**config.mk**
```make
export PLATFORM = ihp-sg13g2
export DESIGN_NAME = cascade_rom_arbiter_flat
export DESIGN_NICKNAME = d
export VERILOG_FILES = /design/src/rtl/cascade_rom_arbiter_if.sv /design/src/rtl/cascade_rom_arbiter.sv /design/src/flat_wrapper.sv
export SDC_FILE = /design/constraint.sdc
export NUM_CORES = 1
export LEC_CHECK = 0
export ABC_CLOCK_PERIOD_IN_PS = 1600
export BUFFER_PORTS_ARGS = -buffer_cell sg13g2_buf_4
export CORE_MARGIN = 20
export CORE_UTILIZATION = 25
export CTS_BUF_LIST = sg13g2_buf_8
export DETAILED_ROUTE_END_ITERATION = 8
export GPL_TIMING_DRIVEN = 0
export PLACE_DENSITY = 0.67
export SLEW_MARGIN = 30
export SYNTH_ARGS = -nofsm -noshare
export SYNTH_HDL_FRONTEND = slang
export SYNTH_SLANG_ARGS = --single-unit
```
**constraint.sdc**
```tcl
create_clock -name clk -period 1.6 [get_ports clk]
set_input_delay 0.32 -clock clk [delete_from_list [all_inputs] [get_ports clk]]
set_output_delay 0.32 -clock clk [all_outputs]
set_load 0.005 [all_outputs]
```
**src/rtl/cascade_rom_arbiter_if.sv**
```systemverilog
// Request/grant/read-return bundle between the two requesters, the arbiter and the cascade ROM.
// The slave modport is the arbiter's view. The master modport is the requester/ROM side.
interface cascade_rom_arbiter_if #(
   parameter int unsigned ADDR_W = 14,
   parameter int unsigned DATA_W = 32
);
   logic              a_req;
   logic [ADDR_W-1:0] a_addr;
   logic              a_gnt;
   logic              a_rvalid;
   logic [DATA_W-1:0] a_rdata;
   logic              b_req;
   logic [ADDR_W-1:0] b_addr;
   logic              b_last;
   logic              b_gnt;
   logic              b_rvalid;
   logic [DATA_W-1:0] b_rdata;
   logic              rom_en;
   logic [ADDR_W-1:0] rom_addr;
   logic [DATA_W-1:0] rom_data;
   logic              busy;

   modport slave (
      input  a_req, a_addr, b_req, b_addr, b_last, rom_data,
      output a_gnt, a_rvalid, a_rdata, b_gnt, b_rvalid, b_rdata, rom_en, rom_addr, busy
   );

   modport master (
      output a_req, a_addr, b_req, b_addr, b_last, rom_data,
      input  a_gnt, a_rvalid, a_rdata, b_gnt, b_rvalid, b_rdata, rom_en, rom_addr, busy
   );
endinterface

```
**src/rtl/cascade_rom_arbiter.sv**
```systemverilog
// Round-robin arbiter for the single-port cascade ROM. It supports a bounded B burst lock and
// returns each read through a fixed-latency owner-tag pipeline.
module cascade_rom_arbiter #(
   parameter int unsigned ADDR_W      = 14,
   parameter int unsigned DATA_W      = 32,
   parameter int unsigned ROM_LATENCY = 1,
   parameter int unsigned MAX_BURST   = 4
) (
   input logic                  clk,
   input logic                  rst,
   cascade_rom_arbiter_if.slave bus_io
);
   localparam int unsigned CntW = $clog2(MAX_BURST + 1);
   localparam int unsigned Last = ROM_LATENCY - 1;

   typedef enum logic {StArb, StLockB} state_e;

   state_e                 state_q, state_d;
   logic                   last_winner_q, last_winner_d;
   logic [CntW-1:0]        burst_cnt_q, burst_cnt_d;
   logic [ROM_LATENCY-1:0] tag_valid_q;
   logic [ROM_LATENCY-1:0] tag_owner_q;
   logic                   a_gnt, b_gnt;

   always_comb begin
      state_d       = state_q;
      last_winner_d = last_winner_q;
      burst_cnt_d   = burst_cnt_q;
      a_gnt         = 1'b0;
      b_gnt         = 1'b0;
      unique case (state_q)
         StArb: begin
            if (bus_io.a_req && bus_io.b_req) begin
               a_gnt = last_winner_q;
               b_gnt = ~last_winner_q;
            end else begin
               a_gnt = bus_io.a_req;
               b_gnt = bus_io.b_req;
            end
            // A single-beat cap means a first unlocked beat is already a forced release.
            if (b_gnt && !bus_io.b_last && (MAX_BURST > 1)) begin
               state_d     = StLockB;
               burst_cnt_d = CntW'(1);
            end
         end
         StLockB: begin
            b_gnt = bus_io.b_req;
            if (b_gnt) begin
               burst_cnt_d = burst_cnt_q + 1'b1;
               if (bus_io.b_last || (burst_cnt_d == CntW'(MAX_BURST))) begin
                  state_d     = StArb;
                  burst_cnt_d = '0;
               end
            end
         end
         default: state_d = StArb;
      endcase
      if (a_gnt) last_winner_d = 1'b0;
      if (b_gnt) last_winner_d = 1'b1;
      if (rst) begin
         a_gnt = 1'b0;
         b_gnt = 1'b0;
      end
   end

   always_ff @(posedge clk) begin
      if (rst) begin
         state_q       <= StArb;
         last_winner_q <= 1'b1;
         burst_cnt_q   <= '0;
         tag_valid_q   <= '0;
         tag_owner_q   <= '0;
      end else begin
         state_q        <= state_d;
         last_winner_q  <= last_winner_d;
         burst_cnt_q    <= burst_cnt_d;
         tag_valid_q[0] <= a_gnt | b_gnt;
         tag_owner_q[0] <= b_gnt;
         for (int i = 1; i < ROM_LATENCY; i++) begin
            tag_valid_q[i] <= tag_valid_q[i-1];
            tag_owner_q[i] <= tag_owner_q[i-1];
         end
      end
   end

   assign bus_io.a_gnt    = a_gnt;
   assign bus_io.b_gnt    = b_gnt;
   assign bus_io.rom_en   = a_gnt | b_gnt;
   assign bus_io.rom_addr = a_gnt ? bus_io.a_addr : (b_gnt ? bus_io.b_addr : '0);

   // Returns still in the pipeline during reset are suppressed immediately.
   assign bus_io.a_rvalid = !rst && tag_valid_q[Last] && !tag_owner_q[Last];
   assign bus_io.b_rvalid = !rst && tag_valid_q[Last] && tag_owner_q[Last];
   assign bus_io.a_rdata  = bus_io.a_rvalid ? bus_io.rom_data : '0;
   assign bus_io.b_rdata  = bus_io.b_rvalid ? bus_io.rom_data : '0;
   assign bus_io.busy     = !rst && ((|tag_valid_q) || (state_q == StLockB));
endmodule

```
**src/flat_wrapper.sv**
```systemverilog
// flat-port wrapper written by rule: the top's interface ports become plain ports
module cascade_rom_arbiter_flat 
#(
   parameter int unsigned ADDR_W      = 14,
   parameter int unsigned DATA_W      = 32,
   parameter int unsigned ROM_LATENCY = 1,
   parameter int unsigned MAX_BURST   = 4
)
  (clk, rst, bus_io_a_req, bus_io_a_addr, bus_io_b_req, bus_io_b_addr, bus_io_b_last, bus_io_rom_data, bus_io_a_gnt, bus_io_a_rvalid, bus_io_a_rdata, bus_io_b_gnt, bus_io_b_rvalid, bus_io_b_rdata, bus_io_rom_en, bus_io_rom_addr, bus_io_busy);
  cascade_rom_arbiter_if #(.ADDR_W(ADDR_W), .DATA_W(DATA_W)) bus_io_i ();
  input logic clk;
  input logic rst;
  input wire logic [$bits(bus_io_i.a_req)-1:0] bus_io_a_req;
  input wire logic [$bits(bus_io_i.a_addr)-1:0] bus_io_a_addr;
  input wire logic [$bits(bus_io_i.b_req)-1:0] bus_io_b_req;
  input wire logic [$bits(bus_io_i.b_addr)-1:0] bus_io_b_addr;
  input wire logic [$bits(bus_io_i.b_last)-1:0] bus_io_b_last;
  input wire logic [$bits(bus_io_i.rom_data)-1:0] bus_io_rom_data;
  output wire logic [$bits(bus_io_i.a_gnt)-1:0] bus_io_a_gnt;
  output wire logic [$bits(bus_io_i.a_rvalid)-1:0] bus_io_a_rvalid;
  output wire logic [$bits(bus_io_i.a_rdata)-1:0] bus_io_a_rdata;
  output wire logic [$bits(bus_io_i.b_gnt)-1:0] bus_io_b_gnt;
  output wire logic [$bits(bus_io_i.b_rvalid)-1:0] bus_io_b_rvalid;
  output wire logic [$bits(bus_io_i.b_rdata)-1:0] bus_io_b_rdata;
  output wire logic [$bits(bus_io_i.rom_en)-1:0] bus_io_rom_en;
  output wire logic [$bits(bus_io_i.rom_addr)-1:0] bus_io_rom_addr;
  output wire logic [$bits(bus_io_i.busy)-1:0] bus_io_busy;
  assign bus_io_i.a_req = bus_io_a_req;
  assign bus_io_i.a_addr = bus_io_a_addr;
  assign bus_io_i.b_req = bus_io_b_req;
  assign bus_io_i.b_addr = bus_io_b_addr;
  assign bus_io_i.b_last = bus_io_b_last;
  assign bus_io_i.rom_data = bus_io_rom_data;
  assign bus_io_a_gnt = bus_io_i.a_gnt;
  assign bus_io_a_rvalid = bus_io_i.a_rvalid;
  assign bus_io_a_rdata = bus_io_i.a_rdata;
  assign bus_io_b_gnt = bus_io_i.b_gnt;
  assign bus_io_b_rvalid = bus_io_i.b_rvalid;
  assign bus_io_b_rdata = bus_io_i.b_rdata;
  assign bus_io_rom_en = bus_io_i.rom_en;
  assign bus_io_rom_addr = bus_io_i.rom_addr;
  assign bus_io_busy = bus_io_i.busy;
  cascade_rom_arbiter #(.ADDR_W(ADDR_W), .DATA_W(DATA_W), .ROM_LATENCY(ROM_LATENCY), .MAX_BURST(MAX_BURST)) u_core (.clk(clk), .rst(rst), .bus_io(bus_io_i));
endmodule
```
==> flow_summary.toml, run 1 <==
[clock_network]
cts_tree = "built"
cts.sinks = 7
insertion_delay_ns = 0.12
cts_buffers = 3
clk_pin_slew_worst_paths_ns = 0.02
cts_root_buffer = "buf_8"
h-tree-depth = 1
clockBufferDepth = 2

[outcome]
outcome = "finished clean"

[synth]
synth-simple-area-share_pct = 53.9
synth_cell_types = 21
synth_cells = 152
ys.flop_type = "dfrbpq_1"
synth_compound_area_share_pct = 16.3
avgSynthCellArea_um2 = 12.2
ys_seq_area_share_pct = 18.5
synth.largest_area_cell = "and2_1"
muxShareOfSynthArea_pct = 0
ys_ff_latch = 7
synth_top_area_share_pct = 32.3
netlist_area_um2 = 1850
yosys_warnings = 1
synth_xor_area_share_pct = 0
synth_area_leaders = "and2_1, dfrbpq_1, a21o_1"
synth_comb_area_leader = "simple AND/OR/NAND/NOR gates"

[worst_setup_path]
r2r_slack_ns = 0.58
cp-start-kind = "input pin"
rr_endpoint = "u_core.burst_cnt_q[0]"
crit_fanout = 8
crit_chain = "buf_4, buf_8, buf_2, nor3_2, buf_8, buf_8, buf_1, and2_1, buf_4"
critPathMaxStageDelay_ns = 0.13
crit_type = "in2out"
cp.arrival_ns = 1.21
r2r_start = "u_core.state_q"
worstPathRequired_ns = 1.28
r2r.worst_path.cells = 6
cp_common_cell = "buf_8"
cp_slowest_cell = "buf_1"
end_kind = "output pin"

[global_routing]
grtUsageTotal_pct = 7.42
first_global_vias = 1652
global_route.overflow_total = 0
grt_pass1_wl_um = 12800
grt_max_degree = 9
antenna_found_initial = 0

[placement]
portBuffers = 148
dpl_worst_slack_ns = -0.152
hpwl_um = 8160
dpl.cell_count = 316
globalplace.congestion = 0.645
placed_cell_area_um2 = 4120

[final_layout]
seqCellArea_um2 = 343
drive_gt1_share_pct = 52.3
area_delta_synth_final_pct = 129
multi_input_area_um2 = 1300
fin_util_pct = 59.3
final_nets = 389
nFillCells = 395
fin_cells = 323
antenna-diode-count = 0
layout_commonest_cell = "buf_4"
layout_common_cells = "buf_4, and2_1, a21o_1, and3_1, buf_1"
final_area_um2 = 4230

[floorplanning]
boundaryPins = 149
core_um2 = 7150
start_util_pct = 25.9
die_h_um = 126
rows = 22
tapCellCount = 0
die_area_um2 = 15900
die_x_um = 126

[sta]
fin_worst_skew_ns = 0.00137
fin_hold_ws_ns = 0.277
period_share_pct = 95.5
min_period_ns = 1.53
drv_fanout = 0
worst_pin_slew_ns = 0.165
rsz0062_at_grt = "false"
slew_violations = 0
max_slew_margin_pct = 93.4
fin_ws_ns = 0.0725
finalHoldViolations = 0
max_freq_mhz = 655
setup_tns_ns = 0
final-setup-viol-count = 0

[routing]
dr.max_layer_used = "Metal4"
first_pass_iters = 4
drtIter0Drc = 46
vias = 1521
metal2_length_um = 4250
ant_nets = 0
metal4_length_um = 21
via_per_inst = 4.71
wl_um = 8930
post_drt_wl_per_cell_um = 27.6
wl_metal3_um = 4650
route.detailed.drc = 0

[power]
finalPower_uw = 739
power.leakage_nw = 231
powerDensity_nw_per_um2 = 175
ir_drop_uv = 6360

[hold_path]
hp-start = "u_core.burst_cnt_q[2]"
whs_path_depth = 2
min_to = "u_core.burst_cnt_q[2]"
hold_path.class = "reg2reg"

[flow_run]
maxCapViolCount = 0
[registers in the layout, indices dropped and copies added, names as in the netlist]
name and cells:
u_core.state_q 1, u_core.tag_owner_q 1, u_core.tag_valid_q 1, u_core.burst_cnt_q 3
u_core.last_winner_q 1
[timing repair]
item | in CTS | in global routing
pin swaps | 2 | 0
gates resized for setup | 0 | 2
hold buffers | 0 | 0
setup endpoints to repair | 31 | 24
setup buffers | 3 | 0
[critical path, delay by kind of cell]
kind | cells | cell delay [ns]
simple gates | 2 | 0.22
buf+inv | 7 | 0.66
[Yosys cell counts (all sizes together) (2+ instances only)]
cell    number
o21ai        2
buf         11
a221oi       3
a21o        16
nand2b       3
inv          6
and3        14
and2        66
a21oi        4
dfrbpq       7
nor2b        5
nor3         6
nor2         3
nand2        4
[power breakdown]
part	total [mW]	switching (mW)	internal (mW)
registers	0.250	0.00444	0.245
clock network	0.194	0.0545	0.139
logic	0.295	0.0992	0.196
[how the worst max path moves through the flow]
| stage | from | end | slack [ns] | cells past startpoint |
|---|---|---|---|---|
| finish | rst | bus_io_a_rdata[17] | 0.07 | 9 |
| global route | rst | bus_io_a_rdata[29] | 0.01 | 9 |
| CTS | rst | bus_io_a_rdata[9] | 0.001 | 9 |
| detailed placement | rst | bus_io_a_rdata[9] | -0.15 | 8 |
| global placement | bus_io_b_req | bus_io_rom_addr[11] | 0.16 | 6 |
| floorplan | rst | bus_io_a_rdata[22] | 0.44 | 4 |
[cell families after synthesis]
logic type      Yosys count
buf+inv                  17
other cells               1
compound gates           25
simple gates            102
flops                     7
[final cells by class]
class	count	area share, %
buffer	11	4.03
timing repair buffer	161	53.4
multi-input combinational	127	30.7
tie	7	1.20
inverter	6	0.771
clock buffer	3	1.67
sequential	7	8.10
clock inverter	1	0.129
[metal layers]
layer / up-vias / global-route usage, %
Metal1: 837 / -
Metal2: 678 / 17.0
Metal3: 6 / 13.1
Metal4: 0 / 0
Metal5: - / 0
(Power assumes the default switching activity.)
==> inputs of run 2 (changes only) <==
- CELL_PAD_IN_SITES_DETAIL_PLACEMENT: unset -> 1
- CELL_PAD_IN_SITES_GLOBAL_PLACEMENT: unset -> 1
- CORE_UTILIZATION: 25 -> 24
- PLACE_DENSITY: 0.67 -> 0.94
==> flow_summary.toml, run 2 (synthesis results as in run 1) <==
[power]
p_clk_share_pct = 26.2
switching_share_pct = 21.8
power_frac_comb_pct = 40.1
powerDensity_nw_per_um2 = 175
sequentialPowerShare_pct = 33.7
ir_drop_uv = 1980
p_int_uw = 581
switching_power_uw = 162
power.leakage_nw = 203
finalPower_uw = 743

[outcome]
outcome = "finished clean"

[sta]
drv_fanout = 0
fin_worst_skew_ns = 0.000266
min_period_ns = 1.51
period_share_pct = 94.6
worst_pin_slew_ns = 0.174
max_slew_margin_pct = 93.0
slew_violations = 0
rsz0062_at_grt = "false"
finalHoldViolations = 0
final-setup-viol-count = 0
max_freq_mhz = 661

[clock_network]
cts_tree = "built"
cts_buffers = 3
holdBufCountCts = 0
clk_pin_slew_worst_paths_ns = 0.02
h-tree-depth = 1
clockBufferDepth = 2
insertion_delay_ns = 0.12
cts.sinks = 7
cts_root_buffer = "buf_8"

[final_layout]
antenna-diode-count = 0
top_register = "u_core.burst_cnt_q"
area_delta_synth_final_pct = 129
layout_common_cells = "buf_4, and2_1, a21o_1, and3_1, buf_2"
nFillCells = 537
final_area_um2 = 4230
layout_commonest_cell = "buf_4"
final_nets = 390
drive_gt1_share_pct = 53.1
largest_reg_flops = 3

[placement]
hpwl_um = 8810
placed_cell_area_um2 = 4120
portBuffers = 148
globalplace.congestion = 0.603

[floorplanning]
die_area_um2 = 16300
boundaryPins = 149
rows = 22
core_um2 = 7260
start_util_pct = 25.5
die_x_um = 128
tapCellCount = 0
die_h_um = 128

[hold_path]
min_to = "u_core.burst_cnt_q[2]"
whs_path_depth = 2
hold_path.class = "reg2reg"
hp-start = "u_core.burst_cnt_q[2]"

[global_routing]
grtUsageTotal_pct = 7.80
grt_pass1_wl_um = 13700
antenna_found_initial = 0
first_global_vias = 1757
grt_max_degree = 9
global_route.overflow_total = 0

[routing]
route.detailed.drc = 0
metal2_length_um = 4390
first_pass_iters = 4
via_per_inst = 4.76
wl_metal3_um = 5110
post_drt_wl_per_cell_um = 29.5
wl_um = 9570
ant_nets = 0
vias = 1541
metal4_length_um = 66
drtIter0Drc = 46

[worst_setup_path]
end_kind = "output pin"
r2r.worst_path.cells = 6
startpoint = "rst"
r2r_slack_ns = 0.57
crit_fanout = 8
r2r_start = "u_core.state_q"
worstPathRequired_ns = 1.28
rr_endpoint = "u_core.burst_cnt_q[0]"
cp.arrival_ns = 1.19
cp-start-kind = "input pin"
crit_type = "in2out"

[flow_run]
maxCapViolCount = 0
## run 2: cell types whose count changed in the layout (fill, tap and decap cells not counted), sizes merged
cell	change
buf	+1
## run 2: final cells by class
class	count	area, um^2	area share, %
Buffer	11	171	4.03
Clock buffer	3	70.8	1.67
Clock inverter	1	5.44	0.129
Inverter	6	32.7	0.772
Multi-Input combinational cell	127	1300	30.7
Sequential cell	7	343	8.10
Tie cell	7	50.8	1.20
Timing Repair Buffer	162	2260	53.4
## run 2: power groups by stage
stage	clock network [mW]	logic, mW	registers [mW]
4_1_cts	0.200	0.301	0.250
6_report	0.195	0.298	0.250
2_1_floorplan	0	0.0944	0.250
3_5_place_dp	0	0.296	0.252
3_3_place_gp	0	0.285	0.251
5_1_grt	0.208	0.321	0.251
## run 2: worst max path at each step
stage                                      to  slack, ns  depth (start not counted)
final                       bus_io_a_rdata[3]       0.09                          9
after global routing       bus_io_rom_addr[9]       0.02                          7
after CTS                  bus_io_a_rdata[30]      0.001                          9
after detailed placement    bus_io_a_rdata[3]      -0.15                          8
after global placement    bus_io_rom_addr[11]       0.15                          6
after floorplan            bus_io_a_rdata[22]       0.44                          4
## run 2: metrics by stage
stage / hold slack, ns / worst slack (ns) / util, % / instances / TNS (ns)
global placement: 0.270 / 0.148 / 55.7 / 306 / 0
floorplan: 0.256 / 0.439 / - / 158 / 0
global route: 0.302 / 0.0231 / 58.3 / 324 / 0
CTS: 0.284 / 0.00146 / 58.2 / 324 / 0
detailed placement: 0.277 / -0.149 / 56.7 / 316 / -3.17
finish: 0.278 / 0.0862 / 58.3 / 324 / 0
## run 2: routing by layer
metal | global-route usage, % | share of wire (%) | vias up
Metal5 | 0 | 0 | -
Metal4 | 0.175 | 0.69 | 0
Metal3 | 14.1 | 53 | 12
Metal2 | 17.2 | 46 | 687
Metal1 | - | - | 842
## run 2: critical path: stages
cell    delay (ns)
buf_4         0.07
buf_8         0.08
buf_2         0.11
nor3_2        0.09
buf_2         0.12
buf_8         0.08
buf_2         0.11
and2_1        0.12
buf_4         0.09
## run 2: what timing repair did
action                                  4_1_cts  5_1_grt
endpoints found under the setup margin       29       30
setup buffers                                 4        0
pin swaps                                     2        0
resized for setup                             2        3
==> inputs of run 3 (changes only) <==
- ABC_AREA: unset -> 1
- CORE_UTILIZATION: 24 -> 23
- PLACE_DENSITY: 0.94 -> 0.95
==> flow_summary.toml, run 3 <==
[flow_run]
maxCapViolCount = 0

[clock_network]
insertion_delay_ns = 0.12
clk_pin_slew_worst_paths_ns = 0.02
cts.sinks = 7
h-tree-depth = 1
cts_buffers = 3
clockBufferDepth = 2
cts_tree = "built"
cts_root_buffer = "buf_8"

[sta]
worst_pin_slew_ns = 0.167
min_period_ns = 1.49
fin_worst_skew_ns = 0.00134
period_share_pct = 93.1
slew_violations = 0
finalHoldViolations = 0
rsz0062_at_grt = "false"
max_slew_margin_pct = 93.3
fin_ws_ns = 0.110
final-setup-viol-count = 0
max_freq_mhz = 671
setup_tns_ns = 0
drv_fanout = 0

[placement]
portBuffers = 148
placed_cell_area_um2 = 4090
globalplace.congestion = 0.609
hpwl_um = 8800
dpl_worst_slack_ns = 0.0545

[final_layout]
layout_common_cells = "buf_4, nor2_1, nand2_1, inv_1, buf_8"
top_register = "u_core.burst_cnt_q"
final_area_um2 = 4180
nFillCells = 583
seqCellArea_um2 = 343
area_delta_synth_final_pct = 127
largest_reg_flops = 3
final_nets = 429
drive_gt1_share_pct = 48.5
antenna-diode-count = 0
multi_input_area_um2 = 1070
layout_commonest_cell = "buf_4"

[worst_setup_path]
end_kind = "output pin"
crit_chain = "buf_4, inv_4, nand2_1, nor2b_2, inv_2, buf_4, buf_1, nor2_1, buf_4"
cp-start-kind = "input pin"
crit_fanout = 8
crit_type = "in2out"
critPathMaxStageDelay_ns = 0.14
cp_slowest_cell = "buf_1"
worstPathRequired_ns = 1.28
cp.arrival_ns = 1.17
cp_common_cell = "buf_4"

[synth]
yosys_warnings = 1
synth_most_common_cell = "nor2_1"
ys_seq_area_share_pct = 18.7
synth_top_area_share_pct = 25.3
yosys-top-cells-count = "nor2_1, nand2_1, inv_1, dfrbpq_1, buf_8"
synth.largest_area_cell = "nor2_1"
synth_cells = 196
netlist_area_um2 = 1840
synth_cell_types = 18
ys_ff_latch = 7
ys.flop_type = "dfrbpq_1"
synth_area_leaders = "nor2_1, nand2_1, dfrbpq_1"
avgSynthCellArea_um2 = 9.38

[routing]
route.detailed.drc = 0
post_drt_wl_per_cell_um = 26.1
drtIter0Drc = 77
wl_um = 9470
first_pass_iters = 4
via_per_inst = 4.34
ant_nets = 0
vias = 1577

[global_routing]
grtUsageTotal_pct = 7.56
grt_pass1_wl_um = 13500
first_global_vias = 1671
antenna_found_initial = 0
global_route.overflow_total = 0
grt_max_degree = 9

[power]
power.leakage_nw = 202
finalPower_uw = 751
powerDensity_nw_per_um2 = 180
ir_drop_uv = 2450

[floorplanning]
tapCellCount = 0
die_h_um = 129
rows = 22
boundaryPins = 149
core_um2 = 7380
die_x_um = 129
die_area_um2 = 16700
start_util_pct = 24.9

[outcome]
outcome = "finished clean"

[hold_path]
hold_path.class = "reg2reg"
run 3: cell types whose count changed in the layout (fill, tap and decap cells not counted), sizes merged, moves of 4 or more:
cell   before  now
buf       176  169
a21o       16    0
nor3        6    2
nand2       4   51
nor2        3   69
and2       66    1
and3       14    0
inv         7   42
run 3: area by class of cell:
class,count,area share [%]
plain buffers,9,4.43
clock buffers,3,1.69
clock inverters,1,0.130
inverters,41,5.56
multi-input cells,138,25.6
flip-flops and latches,7,8.21
tie cells,7,1.22
repair buffers,157,53.1
run 3: final timing paths:
kind | startpoint | to | slack (ns) | depth (start not counted)
worst max register to register | u_core.last_winner_q | u_core.tag_valid_q | 0.63 | 7
worst min register to register | u_core.burst_cnt_q[2] | u_core.burst_cnt_q[2] | 0.29 | 2
worst max-delay path | rst | bus_io_b_rdata[23] | 0.11 | 9
worst min-delay path | u_core.burst_cnt_q[2] | u_core.burst_cnt_q[2] | 0.29 | 2
run 3: per-layer routing:
layer,vias up,global-route usage [%],wire (um)
Metal5,-,0,0
Metal4,0,0,34
Metal3,6,13.3,5060
Metal2,681,17.4,4380
Metal1,890,-,-
run 3: timing repair:
action / in CTS / in global routing
endpoints found under the setup margin: 0 / 13
resized for setup: 0 / 4
hold buffers: 0 / 0
setup buffers: 0 / 1
run 3: power by group:
part	switching (mW)	internal, mW	total (mW)
Clock	0.0561	0.140	0.196
Sequential	0.00620	0.248	0.254
Combinational	0.114	0.188	0.301
Total	0.176	0.575	0.751
run 3: through the flow:
stage          util (%)  hold WS [ns]  instances
2_1_floorplan         -         0.253        202
3_3_place_gp       54.6         0.269        350
5_1_grt            56.6         0.309        363
6_report           56.6         0.285        363
4_1_cts            56.4         0.286        362
3_5_place_dp       55.4         0.280        358
run 3: worst max-delay path, delay by kind of cell:
kind	cells	cell delay (ns)
buf+inv	6	0.53
simple gates	3	0.31
run 3: cell families after synthesis:
group,synth area share (%)
AO/OA/AOI/OAI,5.03
flip-flops,18.7
other,0.395
AND/OR/NAND/NOR,53.2
buffers and inverters,22.7
